==> src/rtl/clk_switch_ctrl.sv <==
// clk_switch_ctrl
//   Sequencer for a gated clock multiplexer. It owns the mux select and the
//   gate enable. A source change happens only once the gate has been closed
//   for GATE_WAIT cycles. The gate reopens only after the new source has
//   settled for SETTLE_WAIT cycles. Switch requests arrive over valid/ready.
//
// Ports
//   i_clk           free-running control clock
//   i_rst_n         asynchronous reset, active low
//   i_run_req       1 = output clock requested running
//   i_sw_valid      switch request valid
//   i_sw_sel        requested source, sampled on accept
//   o_sw_ready      request can be accepted (decoded from state)
//   o_sel           mux select (registered)
//   o_en            clock gate enable (registered)
//   o_busy          switch sequence in progress (DRAIN or SELECT)
//   o_switch_done   one-cycle pulse when a switch completes
module clk_switch_ctrl #(
  parameter int unsigned GATE_WAIT   = 2,
  parameter int unsigned SETTLE_WAIT = 2,
  parameter int unsigned CNT_W       = 4,
  parameter logic        SEL_RST     = 1'b0
) (
  input  logic i_clk,
  input  logic i_rst_n,
  input  logic i_run_req,
  input  logic i_sw_valid,
  input  logic i_sw_sel,
  output logic o_sw_ready,
  output logic o_sel,
  output logic o_en,
  output logic o_busy,
  output logic o_switch_done
);

  typedef enum logic [1:0] {
    ST_OFF    = 2'd0,
    ST_ON     = 2'd1,
    ST_DRAIN  = 2'd2,
    ST_SELECT = 2'd3
  } state_t;

  localparam logic [CNT_W-1:0] GATE_LOAD   = CNT_W'(GATE_WAIT - 1);
  localparam logic [CNT_W-1:0] SETTLE_LOAD = CNT_W'(SETTLE_WAIT - 1);
  localparam logic [CNT_W-1:0] CNT_ZERO    = {CNT_W{1'b0}};
  localparam logic [CNT_W-1:0] CNT_ONE     = {{(CNT_W-1){1'b0}}, 1'b1};

  state_t           r_state;
  logic [CNT_W-1:0] r_cnt;
  logic             r_sel;
  logic             r_en;
  logic             r_busy;
  logic             r_done;
  logic             r_target;

  state_t           w_state_nxt;
  logic [CNT_W-1:0] w_cnt_nxt;
  logic             w_sel_nxt;
  logic             w_en_nxt;
  logic             w_done_nxt;
  logic             w_target_nxt;
  logic             w_ready;
  logic             w_accept;

  // Requests are only taken in the two idle states.
  assign w_ready  = (r_state == ST_OFF) || (r_state == ST_ON);
  assign w_accept = i_sw_valid & w_ready;

  // State register plus registered copies of every output.
  always_ff @(posedge i_clk or negedge i_rst_n) begin
    if (!i_rst_n) begin
      r_state  <= ST_OFF;
      r_cnt    <= CNT_ZERO;
      r_sel    <= SEL_RST;
      r_en     <= 1'b0;
      r_busy   <= 1'b0;
      r_done   <= 1'b0;
      r_target <= SEL_RST;
    end else begin
      r_state  <= w_state_nxt;
      r_cnt    <= w_cnt_nxt;
      r_sel    <= w_sel_nxt;
      r_en     <= w_en_nxt;
      r_busy   <= (w_state_nxt == ST_DRAIN) || (w_state_nxt == ST_SELECT);
      r_done   <= w_done_nxt;
      r_target <= w_target_nxt;
    end
  end

  // Next-state, counter and output sequencing.
  always_comb begin
    w_state_nxt  = r_state;
    w_cnt_nxt    = r_cnt;
    w_sel_nxt    = r_sel;
    w_en_nxt     = r_en;
    w_done_nxt   = 1'b0;
    w_target_nxt = r_target;
    case (r_state)
      ST_OFF: begin
        if (w_accept) begin
          w_target_nxt = i_sw_sel;
          if (i_sw_sel != r_sel) begin
            // The gate is already closed, so the select can move at once.
            w_state_nxt = ST_SELECT;
            w_sel_nxt   = i_sw_sel;
            w_cnt_nxt   = SETTLE_LOAD;
          end else begin
            w_done_nxt = 1'b1;
          end
        end else if (i_run_req) begin
          w_state_nxt = ST_ON;
          w_en_nxt    = 1'b1;
        end else begin
          w_state_nxt = ST_OFF;
        end
      end
      ST_ON: begin
        if (w_accept) begin
          w_target_nxt = i_sw_sel;
          if (i_sw_sel != r_sel) begin
            w_state_nxt = ST_DRAIN;
            w_en_nxt    = 1'b0;
            w_cnt_nxt   = GATE_LOAD;
          end else begin
            w_done_nxt = 1'b1;
          end
        end else if (!i_run_req) begin
          w_state_nxt = ST_OFF;
          w_en_nxt    = 1'b0;
        end else begin
          w_state_nxt = ST_ON;
        end
      end
      ST_DRAIN: begin
        if (r_cnt == CNT_ZERO) begin
          w_state_nxt = ST_SELECT;
          w_sel_nxt   = r_target;
          w_cnt_nxt   = SETTLE_LOAD;
        end else begin
          w_cnt_nxt = r_cnt - CNT_ONE;
        end
      end
      ST_SELECT: begin
        if (r_cnt == CNT_ZERO) begin
          // run_req is only looked at again here, on leaving SELECT.
          w_done_nxt = 1'b1;
          if (i_run_req) begin
            w_state_nxt = ST_ON;
            w_en_nxt    = 1'b1;
          end else begin
            w_state_nxt = ST_OFF;
            w_en_nxt    = 1'b0;
          end
        end else begin
          w_cnt_nxt = r_cnt - CNT_ONE;
        end
      end
      default: begin
        w_state_nxt = ST_OFF;
        w_en_nxt    = 1'b0;
        w_cnt_nxt   = CNT_ZERO;
      end
    endcase
  end

  assign o_sw_ready    = w_ready;
  assign o_sel         = r_sel;
  assign o_en          = r_en;
  assign o_busy        = r_busy;
  assign o_switch_done = r_done;

endmodule

==> config.mk <==
export PLATFORM = ihp-sg13g2
export DESIGN_NAME = clk_switch_ctrl
export DESIGN_NICKNAME = d
export VERILOG_FILES = /design/src/rtl/clk_switch_ctrl.sv
export SDC_FILE = /design/constraint.sdc
export NUM_CORES = 1
export LEC_CHECK = 0
export BUFFER_PORTS_ARGS = -buffer_cell sg13g2_buf_2
export CAP_MARGIN = 20
export CORE_AREA = 17 17 80 83
export DETAILED_ROUTE_END_ITERATION = 8
export DIE_AREA = 0 0 97 100
export HOLD_SLACK_MARGIN = 0.03
export PLACE_DENSITY = 0.46
export SYNTH_ARGS = -nofsm -noshare
export SYNTH_HDL_FRONTEND = slang
export SYNTH_SLANG_ARGS = --single-unit
==> constraint.sdc <==
create_clock -name i_clk -period 1.7 [get_ports i_clk]
set_clock_uncertainty 0.15 [all_clocks]
set_input_delay 0.17 -clock i_clk [delete_from_list [all_inputs] [get_ports i_clk]]
set_output_delay 0.17 -clock i_clk [all_outputs]
set_load 0.05 [all_outputs]
==> reports/results.ini, run 1 <==
[pwr]
switchingPower_w=0.000338
p_leak_nw=173
combPwrFrac_pct=39.1
power_frac_clock_pct=8.7
p_per_area_nw_per_um2=893
finalPower_w=0.000958
power_frac_seq_pct=52.3
netSwitchingFraction_pct=35.3
ir_worst_vdd_v=0.00315
power.internal_w=0.000620

[clock_network]
clock_tree.root_cell=buf_2
cts_tree=done
postCtsSetupBuffers=0
holdBufCountCts=0
cts_sinks=10
insertion_delay_ns=0.16
cts_buffers=3
cts.clk_slew.worst_paths_ns=0.06
cts_max_level=1
cts-resized-gates=0
cts_max_path_buffers=2

[floorplan]
io-pin-count=10
fp.dieH_um=100
taps=0
die_x_um=97
dieArea_um2=9700
core-area_um2=3770
rows=16
start_util_pct=25.4

[sta]
worst_pin_slew_ns=0.230
drv_fanout=0
maxSlewHeadroom_pct=90.8
setup-violations-final=0
grt_setup_unrepaired=no
fin_crit_sh_pct=66.2
finalHoldViolCount=0
setup_tns_ns=0
period_needed_ns=1.13
max_freq_mhz=888
drv_slew=0

[logic_synthesis]
netlist_area_um2=958
syn_avg_cell_area_um2=17.1
yosys_warnings=1
synth.distinct_cells=20
ys_ff_latch=10
synth_cells=56
synth_nets=61
yosysSeqAreaShare_pct=51.1

[global_routing]
grt_max_degree=8
grtUsageTotal_pct=2.74
antenna_found_initial=0
grt_pass1_wl_um=2710
overflow=0
first_global_vias=421

[outcome]
status=finished, final reports clean

[route]
via_per_inst=6.07
route.detailed.drc=0
wl_per_cell_um=23.4
wirelength_um=1610
firstDrtPassIters=4
via_count=419
drtAntennaViolNets=0
drt_iter0_drc=27

[critical_path]
cp-end-kind=register
cp.required_ns=1.60
path_buf_inv=0
cpMaxStageDelayCell=nor4_2
worst-setup-path-type=register to register
cp-startpoint=r_cnt[0]$_DFFE_PN0P_
path_delay_family=simple AND/OR/NAND/NOR gates
max_stage_delay_ns=0.25
reg2reg_from=r_cnt[0]$_DFFE_PN0P_
critical_path_arrival_ns=1.02
cp-start-kind=register
worstPathMaxFanout=5
crit_chain=nor4_2 -> nand2_1 -> a21oi_2 -> mux2_1

[flow_run]
max_cap_violations=0

[min_path]
hold_path_class=input pin to async pin

[finish]
final_nets=76
final_cell_area_um2=1070
drive_above_1_share_pct=20.3
final_util_pct=28.4
fin_cells=69
area_growth_pct=11.9
fillerInstances=254
diodes=0

[place]
hpwl_um=1290
dp.cells=66
place_congestion=0.451
portBuffers=9
dpl_cell_area_um2=1050

## cell usage in the layout (no fill, tap or decap)
cell	n
a21oi_1	4
a21oi_2	1
a221oi_1	1
a22oi_1	2
and2_1	2
and3_1	2
buf_1	2
buf_2	12
dfrbpq_1	10
inv_1	3
mux2_1	3
nand2_1	8
nand2b_1	1
nand3_1	2
nand3b_1	2
nor2_1	2
nor2b_1	3
nor4_2	1
o21ai_1	6
xnor2_1	1
xor2_1	1
## path summary, 6_finish.rpt
kind                       slack, ns  depth (start not counted)                 endpoint
setup / recovery                0.57                          4        o_sel$_DFFE_PN0P_
hold / removal                  0.06                          1     r_cnt[0]$_DFFE_PN0P_
setup reg to reg                0.57                          4        o_sel$_DFFE_PN0P_
hold reg to reg                 0.16                          1     r_cnt[3]$_DFFE_PN0P_
max in group asynchronous       1.10                          2  o_switch_done$_DFF_PN0_
min in group i_clk              0.08                          2     r_target$_DFFE_PN0P_
## through the flow
step                hold slack [ns]  worst slack [ns]
floorplan                     0.117             0.528
global placement              0.156             0.565
detailed placement            0.146             0.548
CTS                          0.0608             0.578
global route                 0.0513             0.511
finish                       0.0632             0.574
## final cells by class
cell class              instances  area, um^2  share of cell area, %
repair buffers                 11        96.2                   8.97
clock buffers                   3        27.2                   2.54
multi-input cells              42         443                   41.3
flip-flops and latches         10         490                   45.7
inverters                       3        16.3                   1.52
## power groups by stage
stage / combinational (W) / sequential (W) / clock, W
global route: 0.000414 / 0.000510 / 0.0000994
finish: 0.000374 / 0.000501 / 0.0000829
CTS: 0.000378 / 0.000501 / 0.0000889
detailed placement: 0.000375 / 0.000508 / 0
floorplan: 0.000225 / 0.000558 / 0
global placement: 0.000382 / 0.000509 / 0
## kinds of logic (layout without fill, tap and decap cells)
family	after synthesis	in the layout	synth area share (%)
buffers and inverters	4	17	2.65
DFF	10	10	51.1
and+or+nand+nor	23	23	22.7
xor gates and xnor gates	2	2	3.03
AOI/OAI and AO/OA	14	14	14.8
muxes	3	3	5.68
## synthesized netlist by cell type
| library cell | instances | area, um^2 |
|---|---|---|
| nand3b_1 | 2 | 25.4 |
| nor2b_1 | 3 | 27.2 |
| nand3_1 | 2 | 18.1 |
| mux2_1 | 3 | 54.4 |
| dfrbpq_1 | 10 | 490 |
| xnor2_1 | 1 | 14.5 |
| buf_2 | 1 | 9.07 |
| o21ai_1 | 6 | 54.4 |
| a21oi_1 | 4 | 36.3 |
| xor2_1 | 1 | 14.5 |
| a21oi_2 | 1 | 14.5 |
| inv_1 | 3 | 16.3 |
| nand2_1 | 8 | 58.1 |
| and3_1 | 2 | 25.4 |
| nand2b_1 | 1 | 9.07 |
| and2_1 | 2 | 18.1 |
| nor2_1 | 2 | 14.5 |
| a22oi_1 | 2 | 21.7 |
| nor4_2 | 1 | 21.8 |
| a221oi_1 | 1 | 14.5 |
## layer usage
layer / track usage [%] / up-vias / wire length [um]
Metal3: 3.87 / 5 / 710
Metal2: 7.67 / 184 / 870
Metal4: 0 / 0 / 31
Metal1: - / 230 / -
Metal5: 0 / - / 0
## flip-flops by register name, indices dropped and copies added (netlist names)
name           cells
r_target           1
o_en               1
r_cnt              4
o_switch_done      1
o_sel              1
o_busy             1
r_state            1
Power figures use the tool's default switching activity.
==> run 2, diff against run 1 <==
clock period = 1.1 ns   (was 1.7 ns; I/O delays follow)
==> run 2 against run 1 <==
Effect of this change: routed wire length is 5.9% higher; register-to-register slack worse by 0.53 ns; final cell count is 14% higher; critical path type unchanged.
==> reports/results.ini, run 2 (synthesis results as in run 1) <==
[sta]
worst_pin_slew_ns=0.186
grt_setup_unrepaired=yes
drv_slew=0
setup_ws_ns=0.0470
drv_fanout=0
max_freq_mhz=950
period_needed_ns=1.05
finalHoldViolCount=0
fin_crit_sh_pct=95.7
maxSlewHeadroom_pct=92.6
setup-violations-final=0

[global_routing]
grt_pass1_wl_um=2760
grt_max_degree=9
first_global_vias=461
overflow=0
grtUsageTotal_pct=2.67
antenna_found_initial=0

[floorplan]
die_x_um=97
start_util_pct=25.4
fp.dieH_um=100
taps=0
io-pin-count=10
core-area_um2=3770
rows=16
dieArea_um2=9700

[finish]
final_common_cell=buf_2
fin_cells=79
largest_register_ffs=4
final_cell_area_um2=1180
mostFrequentLayoutCells=buf_2, buf_1, nand2_1
drive_above_1_share_pct=26.6
final_nets=85
max_flop_register=r_cnt
diodes=0
area_growth_pct=23.1

[critical_path]
cpMaxStageDelayCell=dfrbpq_2
cp-start-kind=register
max_stage_delay_ns=0.20
path_delay_family=simple AND/OR/NAND/NOR gates
cp.required_ns=0.99
worst-setup-path-type=register to register
cp-end-kind=register
worstPathMaxFanout=4
critical_path_arrival_ns=0.94
crit_chain=nor4_2 -> nand2_1 -> a22oi_1 -> a21oi_1
path_buf_inv=0

[pwr]
finalPower_w=0.00157
ir_worst_vdd_v=0.00494
p_per_area_nw_per_um2=1330
p_leak_nw=165

[clock_network]
cts_max_path_buffers=2
cts_tree=done
cts_buffers=3
cts_max_level=1
cts.clk_slew.worst_paths_ns=0.06
insertion_delay_ns=0.16
clock_tree.root_cell=buf_2
cts_sinks=10

[route]
firstDrtPassIters=2
drtAntennaViolNets=0
drt_iter0_drc=39
via_count=446
via_per_inst=5.65
route.detailed.drc=0
wl_per_cell_um=21.6
wirelength_um=1710

[place]
dpl_cell_area_um2=1090
place_congestion=0.447
hpwl_um=1290
dp.cells=71
portBuffers=9
pre_cts_slack_ns=0.0461

[flow_run]
max_cap_violations=0

[min_path]
hold_path_class=input pin to register

[outcome]
status=finished, final reports clean

run 2: cell types whose count changed in the layout (fill, tap and decap cells not counted), sizes merged:
cell,change
dlygate4sd3,+2
buf,+8
run 2: cell type report:
class	count	area [um^2]
Sequential cell	10	497
Clock buffer	4	34.5
Multi-Input combinational cell	42	448
Fill cell	263	2590
Inverter	3	18.1
Timing Repair Buffer	20	181
run 2: final timing paths:
check                                startpoint                 endpoint  slack (ns)  cells past startpoint
setup / recovery           r_cnt[0]$_DFFE_PN0P_         o_en$_DFFE_PN0P_        0.05                      4
hold / removal                        i_run_req     r_state[0]$_DFF_PN0_        0.05                      3
setup reg to reg           r_cnt[0]$_DFFE_PN0P_         o_en$_DFFE_PN0P_        0.05                      4
hold reg to reg            r_cnt[2]$_DFFE_PN0P_     r_cnt[2]$_DFFE_PN0P_        0.16                      2
max in group asynchronous               i_rst_n  o_switch_done$_DFF_PN0_        0.20                      3
min in group asynchronous               i_rst_n     r_cnt[1]$_DFFE_PN0P_        0.38                      2
run 2: through the flow:
stage	TNS [ns]	hold slack, ns	util (%)
floorplan	0	0.0570	-
global placement	0	0.155	28.8
detailed placement	0	0.149	28.8
CTS	0	0.0419	30.6
global route	-0.0859	0.0588	31.3
finish	0	0.0536	31.3
run 2: metal layers:
| layer | part of all wire (%) | track usage, % | wire [um] |
|---|---|---|---|
| Metal5 | 0 | 0 | 0 |
| Metal3 | 42 | 4.48 | 712 |
| Metal4 | 0.18 | 0 | 3 |
| Metal2 | 58 | 6.50 | 991 |
run 2: worst reg2reg max path: cells and delay by family (launching register included):
kind | cells | stage delay [ns]
AND/OR/NAND/NOR | 2 | 0.38
flip-flops | 1 | 0.20
AO/OA/AOI/OAI | 2 | 0.20
run 2: timing repair:
action,in CTS,in global routing
endpoints found under the setup margin,0,4
gates resized for setup,0,4
hold endpoints to repair,6,0
setup buffers,0,2
hold buffers,2,0
run 2: report_power, final:
part           switching, W  internal [W]
Clock             0.0000723     0.0000643
Sequential        0.0000802      0.000690
Combinational      0.000396      0.000264
Total              0.000548       0.00102
==> run 3, diff against run 2 <==
RECOVER_POWER = 50   (was not set)
==> run 3 against run 2 <==
Effect of this change: final area down 0.62%; critical path depth unchanged; routed wire length down 0.47%; via count down 0.45%; clock power about the same.
==> reports/results.ini, run 3 (synthesis results as in run 1) <==
[pwr]
netSwitchingFraction_pct=35.2
power_frac_clock_pct=8.8
combPwrFrac_pct=41.7
finalPower_w=0.00155
power.internal_w=0.00101
p_leak_nw=166
p_per_area_nw_per_um2=1330
ir_worst_vdd_v=0.00494
switchingPower_w=0.000547
power_frac_seq_pct=49.5

[critical_path]
cpMaxStageDelayCell=dfrbpq_2
cp-end-kind=register
worst-setup-path-type=register to register
worstPathMaxFanout=4
cp.required_ns=0.99
critical_path_arrival_ns=0.94
r2r_cells=4
rrSetupSlack_ns=0.05
max_stage_delay_ns=0.20
crit_chain=nor4_2 -> nand2_1 -> a22oi_1 -> a21oi_1
cp-start-kind=register

[finish]
final_common_cell=buf_1
seq_area_um2=497
multi_input_area_um2=448
final_nets=85
drive_above_1_share_pct=21.5
diodes=0
mostFrequentLayoutCells=buf_1, buf_2, nand2_1
final_util_pct=31.1
largest_register_ffs=4
area_growth_pct=22.3
max_flop_register=r_cnt
fillerInstances=262

[outcome]
status=finished, final reports clean

[clock_network]
cts.clk_slew.worst_paths_ns=0.06
clock_tree.root_cell=buf_2
cts_max_path_buffers=2
cts_sinks=10
cts_buffers=3
cts_max_level=1
insertion_delay_ns=0.16
cts_tree=done

[sta]
max_freq_mhz=950
drv_fanout=0
finalHoldViolCount=0
worst_pin_slew_ns=0.219
maxSlewHeadroom_pct=91.3
grt_setup_unrepaired=yes
setup_tns_ns=0
setup-violations-final=0
fin_crit_sh_pct=95.7
drv_slew=0
period_needed_ns=1.05

[global_routing]
grt_pass1_wl_um=2760
grtUsageTotal_pct=2.67
antenna_found_initial=0
first_global_vias=461
grt_max_degree=9
overflow=0

[floorplan]
taps=0
rows=16
die_x_um=97
start_util_pct=25.4
fp.dieH_um=100
core-area_um2=3770
dieArea_um2=9700
io-pin-count=10

[route]
wirelength_um=1700
via_per_inst=5.62
drtAntennaViolNets=0
via_count=444
route.detailed.drc=0
wl_per_cell_um=21.5
firstDrtPassIters=2
drt_iter0_drc=39

[place]
hpwl_um=1290
portBuffers=9
place_congestion=0.447

[min_path]
hold_path_class=input pin to register
whs_path_depth=3

[flow_run]
max_cap_violations=0

run 3: cell types whose count changed in the layout (fill, tap and decap cells not counted):
cell,before,now
buf_2,13,9
buf_1,9,13
run 3: critical path: cells and delay by family, from the launching register on:
| kind | cells | cell delay [ns] |
|---|---|---|
| flops | 1 | 0.20 |
| compound gates | 2 | 0.20 |
| simple gates | 2 | 0.38 |
run 3: final timing paths:
check / from / end
max reg2reg: r_cnt[0]$_DFFE_PN0P_ / o_en$_DFFE_PN0P_
min reg2reg: r_cnt[2]$_DFFE_PN0P_ / r_cnt[2]$_DFFE_PN0P_
max in group asynchronous: i_rst_n / o_switch_done$_DFF_PN0_
min in group asynchronous: i_rst_n / r_cnt[1]$_DFFE_PN0P_
max: r_cnt[0]$_DFFE_PN0P_ / o_en$_DFFE_PN0P_
min: i_run_req / r_state[0]$_DFF_PN0_
run 3: power by group through the flow:
stage          Combinational [W]  Sequential (W)  Clock, W
2_1_floorplan           0.000351        0.000867         0
3_3_place_gp            0.000642        0.000773         0
4_1_cts                 0.000645        0.000763  0.000142
6_report                0.000649        0.000769  0.000137
3_5_place_dp            0.000633        0.000774         0
5_1_grt                 0.000724        0.000782  0.000159
run 3: cell type report:
cell class                 count  area share, %
clock buffer                   4           2.94
inverter                       3           1.55
multi-input combinational     42           38.2
sequential                    10           42.4
timing repair buffer          20           14.9
run 3: per-stage QoR:
step                setup slack (ns)  hold slack [ns]  instance area (um^2)  std cells
detailed placement            0.0461            0.149                  1090         71
CTS                           0.0194           0.0419                  1150         77
global placement              0.0493            0.155                  1090         71
finish                        0.0470           0.0536                  1170         79
floorplan                    0.00740           0.0570                   962         56
global route                 -0.0440           0.0588                  1170         79
run 3: repair_timing:
action,CTS,global route
gates resized for setup,0,4
endpoints found under the hold margin,6,0
hold buffers,2,0
setup endpoints to repair,0,4
setup buffers,0,2
run 3: per-layer routing:
layer   track usage, %  wire (um)
Metal3            4.48        707
Metal5               0          0
Metal2            6.50        988
Metal4               0          3
